## src/rtl/bcd_tick_counter.sv

```systemverilog
// bcd_tick_counter
//   Multi-digit BCD event counter driven by the rising edges of a divided
//   clock (tickIn). tickIn is in the inClk domain, and its edges are detected
//   against a one-cycle-delayed copy.
//   Ports:
//     inClk      - system clock, all state updates on posedge
//     reset      - asynchronous, active-low
//     tickIn     - divider output (level), counted on 0->1
//     enable     - 1 = count detected edges, 0 = hold
//     upDown     - 1 = up, 0 = down
//     clear      - synchronous clear (highest priority)
//     load       - synchronous parallel load of loadValue
//     loadValue  - BCD load value, digit 0 in [3:0]
//     countOut   - registered BCD count
//     wrapPulse  - one-cycle pulse on 99..9 -> 0 or 0 -> 99..9
//     loadErr    - one-cycle pulse when a load holds a non-BCD nibble

// One BCD digit of the increment/decrement chain. cin means "this digit
// moves"; cout means it rolled over and the next digit must move too.
module bcd_digit_step (
   input  logic       up,
   input  logic       cin,
   input  logic [3:0] d,
   output logic [3:0] q,
   output logic       cout
);
   always_comb begin
      q    = d;
      cout = 1'b0;
      if (cin) begin
         if (up) begin
            if (d == 4'd9) begin
               q    = 4'd0;
               cout = 1'b1;
            end else begin
               q = d + 4'd1;
            end
         end else begin
            if (d == 4'd0) begin
               q    = 4'd9;
               cout = 1'b1;
            end else begin
               q = d - 4'd1;
            end
         end
      end
   end
endmodule

module bcd_tick_counter #(
   parameter int DIGITS = 2
) (
   input  logic                  inClk,
   input  logic                  reset,
   input  logic                  tickIn,
   input  logic                  enable,
   input  logic                  upDown,
   input  logic                  clear,
   input  logic                  load,
   input  logic [4*DIGITS-1:0]   loadValue,
   output logic [4*DIGITS-1:0]   countOut,
   output logic                  wrapPulse,
   output logic                  loadErr
);
   logic [DIGITS-1:0][3:0] count_q, count_d, step_val, load_dig;
   logic [DIGITS:0]        carry;
   logic [DIGITS-1:0]      nib_ok;
   logic                   tick_prev_q, tick_prev_d;
   logic                   wrap_q, wrap_d;
   logic                   load_err_q, load_err_d;
   logic                   tick_edge, load_ok;

   assign load_dig = loadValue;
   assign carry[0] = 1'b1;

   for (genvar g = 0; g < DIGITS; g++) begin : g_dig
      bcd_digit_step u_dig (
         .up   (upDown),
         .cin  (carry[g]),
         .d    (count_q[g]),
         .q    (step_val[g]),
         .cout (carry[g+1])
      );
      assign nib_ok[g] = (load_dig[g] <= 4'd9);
   end

   assign load_ok   = &nib_ok;
   // tickIn is used live, so the count moves on the very edge that first
   // samples tickIn high.
   assign tick_edge = tickIn & ~tick_prev_q;

   always_comb begin
      count_d     = count_q;
      wrap_d      = 1'b0;
      load_err_d  = 1'b0;
      tick_prev_d = tickIn;
      if (clear) begin
         count_d = '0;
      end else if (load) begin
         // A rejected load still consumes the cycle: any tick is dropped.
         if (load_ok) count_d    = load_dig;
         else         load_err_d = 1'b1;
      end else if (tick_edge && enable) begin
         count_d = step_val;
         wrap_d  = carry[DIGITS];
      end
   end

   always_ff @(posedge inClk or negedge reset) begin
      if (!reset) begin
         count_q     <= '0;
         wrap_q      <= 1'b0;
         load_err_q  <= 1'b0;
         // Start "high" so a tickIn already at 1 on release is not an edge.
         tick_prev_q <= 1'b1;
      end else begin
         count_q     <= count_d;
         wrap_q      <= wrap_d;
         load_err_q  <= load_err_d;
         tick_prev_q <= tick_prev_d;
      end
   end

   assign countOut  = count_q;
   assign wrapPulse = wrap_q;
   assign loadErr   = load_err_q;
endmodule

```

## config.mk

```make
export PLATFORM = ihp-sg13g2
export DESIGN_NAME = bcd_tick_counter
export DESIGN_NICKNAME = d
export VERILOG_FILES = /design/src/rtl/bcd_tick_counter.sv
export SDC_FILE = /design/constraint.sdc
export NUM_CORES = 1
export LEC_CHECK = 0
export BUFFER_PORTS_ARGS = -buffer_cell sg13g2_buf_2
export CORE_AREA = 17 17 80 83
export CTS_BUF_LIST = sg13g2_buf_8 sg13g2_buf_16
export CTS_CLUSTER_SIZE = 4
export DETAILED_ROUTE_END_ITERATION = 8
export DIE_AREA = 0 0 97 100
export GPL_TIMING_DRIVEN = 0
export MAX_ROUTING_LAYER = Metal4
export PLACE_DENSITY = 0.74
export SYNTH_ARGS = -nofsm -noshare
export SYNTH_HDL_FRONTEND = slang
export SYNTH_SLANG_ARGS = --single-unit
```

## constraint.sdc

```tcl
create_clock -name inClk -period 1.3 [get_ports inClk]
set_clock_uncertainty 0.15 [all_clocks]
set_input_delay 0.13 -clock inClk [delete_from_list [all_inputs] [get_ports inClk]]
set_output_delay 0.13 -clock inClk [all_outputs]
set_load 0.01 [all_outputs]
```

==> impl_results.md, run 1 <==
- Metal4 Track Usage GR: 0%
- Grt total ovfl: 0
- Top cells by area, synth: dfrbpq_1 30%, mux2_1 6.1%, a221oi_1 5.7%
- Core ar.: 3770 um2
- Die height: 100 um
- Max Slew Vio Count: 0
- Nets: 189
- Metal3 Usage GRT: roughly 8.5%
- Final hold vios: 0
- CTS Sinks: 11
- Vias in the first global route: ~1.0k
- R2r endpoint: countOut[2]
- Fin crit period: about 1.2 ns
- Wirelength per Cell: 22.4 um
- Synthesized instance count: 130
- Worst-path clk slew: approximately 0.030 ns
- Synth top area share: slightly above 30%
- Tap Count: 0
- Post-Syn Area: around 1800 um2
- Top FF cell, synth: dfrbpq_1
- Top cells by count, synth: 11 x dfrbpq_1, 11 x inv_1, 11 x o21ai_1, 10 x a21oi_1, 10 x nor2_1
- Number of max-cap violations: 0
- Top delay family on crit path: compound AO/OA/AOI/OAI gates
- Worst R2R Setup Slack: roughly 0.057 ns
- Hold Crit Class: in -> async
- Die Wd: between 90 and 100 um
- Critical path required time: 1.15 ns
- WP buf/inv: 2
- Crit-path slowest cell: dfrbpq_1
- Largest net degree at the start of global routing: 9
- Post-route ant nets: 0
- Crit path arrival time: 1.10 ns
- Global-route wire length before repair: 6230 um
- Worst-margin pin slew: 0.287 ns
- Status: complete, no violations
- First-pass DRT Iterations: 4
- Yosys top cell by area: dfrbpq_1
- DR vias/cell: slightly above 6
- CP startpoint kind: flip-flop
- Yosys cell types: 30
- Post-synth net total: 145
- Max-fanout violation count: 0
- CTS tree: done
- # rows: 16
- Drt total wl: 3880 um
- CTS Root Cell: buf_8
- Syn_area_per_cell: between 10 and 15 um2
- Area delta synth->final: 26.5%
- Ant diodes: 0
- Min Hold Slack: 0.0510 ns
- CP startpoint: countOut[1]
- Final Non-Filler Cells: approximately 170
- Power per standard cell area: 503 nW/um2
- Number of buffers added on ports: 23
- Top Ports: 25
- Flops & latches, synth: 11
- Vias: 1059
- Synthesis warning total: 1
- Post-route DRC: 0
- Initial Utilization: between 40% and 50%
- GRT Resource Usage Total: just over 8%
- Share of the yosys chip area belonging to registers: a little under a third
- WP depth: 7
- Crit. End Element: flip-flop
- DPL Wire Length: between 3000 and 4000 um
- VDD IR-drop max: 1.68 mV
- Period Utilization, post-route: a little over nine tenths
- CP endpoint: countOut[2]
- Grt Metal2 use: between 10% and 20%
- Drt first-iter violations: 68
- Most Used Layer, Global Route: Metal2
- Cells along the critical path: buf_4 > buf_8 > nor2b_1 > mux2_1 > a22oi_1 > a221oi_1 > mux2_1
- Crit-path max FO: 8
- Crit Path Category: reg -> reg
- Finish-stage setup viols: 0
- Maximum clock path buffer count: 2
- Worst Reg2Reg Path Length in Cells: 7
- CTS buffer count: 3
- Die area: 9700 um2
- Clock latency on the worst-skew pair: 0.12 ns
- FMAX: 805 MHz
- Initial antenna violation count: 0
- Placed cells: 165
- Cell mode on critical path: mux2_1
- Max-slew headroom: roughly nine tenths
- H-tree levels: 1
- Static Leak: between 100 and 150 nW
- Worst r2r src: countOut[1]
- CP max stage delay: roughly 0.19 ns
- Share of cells above drive strength 1: 27.7%
- Routability Congestion: 0.646
==> layout make-up <==
type                            count  area, um2
Fill cell                         208       1530
Multi-Input combinational cell     98       1030
Sequential cell                    11        541
Timing Repair Buffer               39        388
Buffer                             10        145
Clock buffer                        3       70.8
Inverter                           11       59.9
Clock inverter                      1       5.44
==> layout by cell type (no fill, tap or decap), types with 3 or more instances in the layout <==
cell type / instances
a21o_1: 3
a21oi_1: 10
a221oi_1: 7
a22oi_1: 5
buf_1: 10
buf_2: 28
buf_4: 5
buf_8: 8
dfrbpq_1: 10
inv_1: 12
mux2_1: 6
nand2_1: 5
nand2b_1: 6
nand3_1: 6
nand3b_1: 3
nor2_1: 10
nor2b_1: 5
o21ai_1: 11
or2_1: 6
==> flip-flops by register name, summed over array words and instances, names as in the netlist <==
name and count:
wrapPulse 1, countOut 8, loadErr 1, tick_prev_q 1
==> power breakdown <==
group | internal, mW | total, mW | switching, mW
clock network | 0.172 | 0.253 | 0.0810
registers | 0.503 | 0.517 | 0.0141
logic | 0.184 | 0.356 | 0.172
==> routing by layer <==
metal	routed length, um	vias to the layer above
Metal2	2110	495
Metal3	1720	15
Metal4	44	0
Metal1	-	549
Metal5	0	-
==> how the worst min path moves through the flow <==
stage                   to  cells past startpoint  slack (ns)    from
2_1_floorplan  tick_prev_q                      1        0.03  tickIn
3_3_place_gp   tick_prev_q                      2        0.10  tickIn
3_5_place_dp   tick_prev_q                      2        0.11  tickIn
4_1_cts            loadErr                      1        0.05   reset
5_1_grt            loadErr                      1        0.05   reset
6_report       tick_prev_q                      1        0.05   reset
==> metrics by stage <==
| step | TNS (ns) | util (%) | total power, mW | cell area [um2] | worst slack [ns] |
|---|---|---|---|---|---|
| 6_report | 0 | 59.4 | 1.13 | 2240 | 0.0571 |
| 5_1_grt | -0.0131 | 59.4 | 1.18 | 2240 | -0.0131 |
| 4_1_cts | 0 | 57.4 | 1.10 | 2170 | 0.0242 |
| 3_5_place_dp | -0.126 | 54.8 | 0.838 | 2070 | -0.0736 |
| 3_3_place_gp | 0 | 52.5 | 0.811 | 1980 | 0.138 |
| 2_1_floorplan | 0 | - | 0.732 | 1770 | 0.205 |
==> cells by family (layout without fill, tap and decap cells) <==
group | Yosys count | count (layout) | share of synthesized area, %
simple gates | 53 | 53 | 27.7
compound gates | 37 | 37 | 22.5
buf+inv | 21 | 64 | 11.6
flops | 11 | 11 | 30.4
mux | 6 | 6 | 6.15
xor+xnor | 2 | 2 | 1.64
==> timing repair <==
item	CTS	global route
pin swaps	0	4
setup buffers	0	3
setup endpoints to repair	4	7
hold buffers	1	0
hold endpoints to repair	1	0
gates resized for setup	4	10
No activity file was read; power rests on OpenSTA's default activity.
==> run 2, diff against run 1 <==
--- a/config.mk
+++ b/config.mk
@@ -14,6 +14,7 @@
 export GPL_TIMING_DRIVEN = 0
 export MAX_ROUTING_LAYER = Metal4
 export PLACE_DENSITY = 0.74
+export RECOVER_POWER = 50
 export SYNTH_ARGS = -nofsm -noshare
 export SYNTH_HDL_FRONTEND = slang
 export SYNTH_SLANG_ARGS = --single-unit
==> run 2 against run 1 <==
  * Design area down 0.40%
  * Worst hold slack better by 0.041 ns
  * Via count up 0.19%
  * Register-to-register slack about the same
  * Cell count unchanged
  * Global-route usage unchanged
  * Fmax down 0.50%
  * Highest routed layer unchanged
==> impl_results.md, run 2 (synthesis gave the netlist of run 1 again) <==
- Status: complete, no violations
- Max-fanout violation count: 0
- Final hold vios: 0
- Initial antenna violation count: 0
- Vias: 1061
- Die Wd: 97 um
- Nets: approximately 190
- DPL Wire Length: 3130 um
- First-pass DRT Iterations: 4
- Crit-path max FO: 8
- Grt total ovfl: 0
- Final Non-Filler Cells: 173
- CTS buffer count: 3
- Post-route DRC: 0
- Wirelength per Cell: between 20 and 25 um
- Critical path required time: 1.15 ns
- Die height: around 100 um
- Drt total wl: 3870 um
- Vias in the first global route: 1037
- DRT Metal2 WL: 2080 um
- Ant diodes: 0
- VDD IR-drop max: ~1.7 mV
- Max-slew headroom: 88.3%
- Routability Congestion: roughly 0.65
- Static Leak: around 110 nW
- Maximum clock path buffer count: 2
- Length of routed Metal3 wiring: ~1700 um
- Design Area, Final: 2230 um2
- Placed inst area: 2070 um2
- CP startpoint kind: flip-flop
- CTS Sinks: 11
- Share of cells above drive strength 1: 24.9%
- # rows: 16
- Drt first-iter violations: 83
- Global-route wire length before repair: 6230 um
- Commonest non-fill, non-tap cell in the layout: buf_2
- Number of buffers added on ports: 23
- Clock latency on the worst-skew pair: 0.12 ns
- Fin crit period: 1.25 ns
- Worst R2R Setup Slack: 0.05 ns
- Finish-stage setup viols: 0
- R2r endpoint: countOut[2]
- Number of flip-flops in the largest register: 8
- Worst Reg2Reg Path Length in Cells: 7
- FMAX: 801 MHz
- H-tree levels: 1
- Area delta synth->final: 26.0%
- Crit path arrival time: 1.10 ns
- Worst r2r src: countOut[1]
- Metal3 Usage GRT: 8.55%
- CTS tree: done
- Worst-path clk slew: roughly 0.03 ns
- Number of max-cap violations: 0
- Crit. End Element: flip-flop
- Post-route ant nets: 0
- Top Ports: 25
- Worst-margin pin slew: a little under 0.3 ns
- Grt Metal2 use: 15.7%
- Metal4 wire len: ~94 um
- Power per standard cell area: 503 nW/um2
- Worst Setup Slack post-DPL: -0.0736 ns
- Tap Count: 0
- Most Used Layer, Global Route: Metal2
- Most frequent cells in the layout: 23 x buf_2, 15 x buf_1, 12 x inv_1
- GRT Resource Usage Total: a little over 8%
- Period Utilization, post-route: 96.1%
- Placed cells: between 150 and 200
- Max Slew Vio Count: 0
- DR vias/cell: 6.13
- Final worst setup slack: a little over 0.05 ns
- Initial Utilization: 46.9%
- Largest net degree at the start of global routing: 9
- Power Total: 1.12 mW
- Metal4 Track Usage GR: 0%
- Hold Crit Class: in -> async
- Die area: between 9000 and 10000 um2
- Core ar.: 3770 um2
- Crit Path Category: reg -> reg
- CTS Root Cell: buf_8
## run 2: area by class of cell
cell class	count	area, um2
multi-input combinational	98	1030
inverter	11	59.9
timing repair buffer	39	379
sequential	11	541
clock inverter	1	5.44
fill	211	1540
clock buffer	3	70.8
buffer	10	145
## run 2: per-stage QoR
stage,util [%],TNS (ns),hold WS [ns]
finish,59.1,0,0.0920
global route,59.1,-0.0131,0.0953
CTS,57.4,0,0.0463
detailed placement,54.8,-0.126,0.109
global placement,52.5,0,0.100
floorplan,-,0,0.0308
## run 2: critical path, stage by stage, from the launching register on
cell and delay (ns):
dfrbpq_1 0.19, buf_4 0.10, buf_8 0.08, nor2b_1 0.09, mux2_1 0.10, a22oi_1 0.09
a221oi_1 0.18, mux2_1 0.15
## run 2: worst max path at each step
stage | startpoint | end | slack (ns) | cells after the start
2_1_floorplan | countOut[0] | countOut[3] | 0.20 | 6
3_3_place_gp | loadValue[2] | countOut[2] | 0.14 | 6
3_5_place_dp | countOut[0] | countOut[3] | -0.07 | 7
4_1_cts | countOut[0] | countOut[3] | 0.02 | 7
5_1_grt | countOut[1] | countOut[2] | -0.01 | 7
6_report | countOut[1] | countOut[2] | 0.05 | 7
## run 2: report_power, final
part / switching [mW] / internal (mW)
combinational: 0.170 / 0.182
clock: 0.0806 / 0.172
sequential: 0.0141 / 0.503
total: 0.265 / 0.857
## run 2: what timing repair did
item / 4_1_cts / 5_1_grt
endpoints found under the setup margin: 4 / 7
endpoints found under the hold margin: 1 / 0
gates resized for setup: 4 / 10
pin swaps: 0 / 4
hold buffers: 1 / 0
gates cloned: 0 / 0
setup buffers: 0 / 3
## run 2: metal layers
metal,vias up,share of wire [%]
Metal1,548,-
Metal2,486,54
Metal3,27,44
Metal4,0,2.4
Metal5,-,0
==> run 3, diff against run 2 <==
--- a/config.mk
+++ b/config.mk
@@ -6,14 +6,16 @@
 export NUM_CORES = 1
 export LEC_CHECK = 0
 export BUFFER_PORTS_ARGS = -buffer_cell sg13g2_buf_2
-export CORE_AREA = 17 17 80 83
+export CELL_PAD_IN_SITES_DETAIL_PLACEMENT = 1
+export CELL_PAD_IN_SITES_GLOBAL_PLACEMENT = 2
+export CORE_MARGIN = 22
+export CORE_UTILIZATION = 34
 export CTS_BUF_LIST = sg13g2_buf_8 sg13g2_buf_16
 export CTS_CLUSTER_SIZE = 4
 export DETAILED_ROUTE_END_ITERATION = 8
-export DIE_AREA = 0 0 97 100
 export GPL_TIMING_DRIVEN = 0
 export MAX_ROUTING_LAYER = Metal4
-export PLACE_DENSITY = 0.74
+export PLACE_DENSITY = 0.87
 export RECOVER_POWER = 50
 export SYNTH_ARGS = -nofsm -noshare
 export SYNTH_HDL_FRONTEND = slang
==> run 3 against run 2 <==
  * Die area is 39% higher
  * Sequential cell count stayed put
  * Register-to-register slack hardly changed
  * Largest power group unchanged
  * Highest routed layer unchanged
==> impl_results.md, run 3 (synthesis gave the netlist of run 1 again) <==
- Status: complete, no violations
- Maximum clock path buffer count: 2
- Max-slew headroom: between 80% and 90%
- Vias: 1058
- Filler cells: 375
- Sw frac: between 20% and 30%
- Crit path arrival time: about 1.1 ns
- Vias in the first global route: 1105
- Final core occ: a little under half
- Top Ports: 25
- DR vias/cell: around 6
- Power per standard cell area: about 500 nW/um2
- Initial antenna violation count: 0
- Fin crit period: 1.24 ns
- FMAX: between 800 and 900 MHz
- CTS buffer count: 3
- Number of max-cap violations: 0
- P_int: 850 uW
- Drt total wl: 4340 um
- Die area: approximately 13000 um2
- Cells along the critical path: buf_4 > buf_8 > nand3_1 > o21ai_1 > a22oi_1 > a221oi_1 > mux2_1
- Commonest non-fill, non-tap cell in the layout: buf_2
- Ant diodes: 0
- Number of buffers added on ports: 23
- H-tree levels: 1
- DPL Wire Length: 3630 um
- Hold Crit Class: in -> async
- Period Utilization, post-route: 95.6%
- Clock latency on the worst-skew pair: 0.12 ns
- Most frequent cells in the layout: 25 x buf_2, 15 x buf_1, 12 x inv_1
- CTS tree: done
- Post-route ant nets: 0
- Nets: 189
- Final worst setup slack: 0.0566 ns
- Crit. End Element: flip-flop
- Critical path required time: between 1 and 1.5 ns
- First-pass DRT Iterations: 4
- WP buf/inv: 2
- Tap Count: 0
- Clk pwr share: 22.2%
- CP max stage delay: approximately 0.19 ns
- Area delta synth->final: 25.9%
- Final Non-Filler Cells: 173
- Multi-input combinational cell area: roughly 1000 um2
- Finish-stage setup viols: 0
- Crit-path slowest cell: dfrbpq_2
- Largest net degree at the start of global routing: 9
- Combinational power share: 31.2%
- Initial Utilization: a little over a third
- Share of cells above drive strength 1: 26.6%
- Register area: 541 um2
- Grt total ovfl: 0
- Core ar.: 4900 um2
- Worst Reg2Reg Path Length in Cells: 7
- Worst-margin pin slew: 0.284 ns
- CP startpoint kind: flip-flop
- Worst-path clk slew: 0.02 ns
- GRT Resource Usage Total: 6.03%
- Worst Setup Slack post-DPL: -0.0999 ns
- Register share of total power: ~47%
- Routability Congestion: 0.643
- Min Hold Slack: 0.0987 ns
- Wirelength per Cell: 25.1 um
- # rows: 18
- Post-route DRC: 0
- Die height: 116 um
- Global-route wire length before repair: 6750 um
- Placed cells: 165
- Final hold vios: 0
- Power Total: 1.11 mW
- Crit Path Category: reg -> reg
- Max-fanout violation count: 0
- CTS Root Cell: buf_8
- Static Leak: approximately 160 nW
- VDD IR-drop max: 2.47 mV
- Die Wd: 116 um
- Max Slew Vio Count: 0
- P_sw: 264 uW
- RSZ-0062 raised after global routing: false
- Crit-path max FO: 8
- WP depth: 7
- Drt first-iter violations: 32
- Number of flip-flops in the largest register: 8
- Top delay family on crit path: compound AO/OA/AOI/OAI gates
- CTS Sinks: 11
## run 3: cell types whose count changed in the layout (fill, tap and decap cells not counted)
cell | previous run | this run
buf_4 | 5 | 4
buf_2 | 23 | 25
nor2b_1 | 5 | 4
nor2b_2 | 1 | 2
nor4_1 | 2 | 1
buf_8 | 8 | 7
nor2_1 | 10 | 9
nor2_2 | 0 | 1
nor4_2 | 0 | 1
## run 3: metrics by stage
stage               area (um2)  setup TNS [ns]
global route              2230               0
CTS                       2180               0
global placement          1980               0
finish                    2230               0
detailed placement        2070          -0.231
floorplan                 1770               0
## run 3: power groups by stage
stage          Sequential, mW  Clock (mW)  Combinational, mW
3_5_place_dp            0.520           0              0.327
2_1_floorplan           0.529           0              0.203
5_1_grt                 0.522       0.260              0.381
6_report                0.519       0.247              0.348
4_1_cts                 0.518       0.252              0.332
3_3_place_gp            0.525           0              0.293
## run 3: routing by layer
metal   routed length, um  up-vias  part of all wire [%]  global-route usage (%)
Metal3               2190       17                    50                    7.55
Metal2               2050      490                    47                    9.96
Metal5                  0        -                     0                       -
Metal1                  -      551                     -                       -
Metal4                102        0                   2.3                  0.0697
## run 3: layout make-up
class / count / share of cell area (%)
Clock inverter: 1 / 0.244
Timing Repair Buffer: 40 / 16.8
Sequential cell: 11 / 24.2
Inverter: 11 / 2.69
Clock buffer: 3 / 3.17
Multi-Input combinational cell: 98 / 47.0
Buffer: 9 / 5.86
## run 3: worst paths after layout
check / startpoint / slack [ns] / end
max: countOut[0] / 0.06 / countOut[3]
min: reset / 0.1 / loadErr
max reg2reg: countOut[0] / 0.06 / countOut[3]
min reg2reg: countOut[7] / 0.19 / countOut[7]
max in group asynchronous: reset / 0.62 / countOut[2]
min in group inClk: loadValue[4] / 0.12 / countOut[4]
## run 3: what timing repair did
action | 4_1_cts | 5_1_grt
endpoints found under the setup margin | 6 | 7
resized for setup | 3 | 13
pin swaps | 3 | 5
hold buffers | 1 | 0
setup buffers | 2 | 2
hold endpoints to repair | 1 | 0
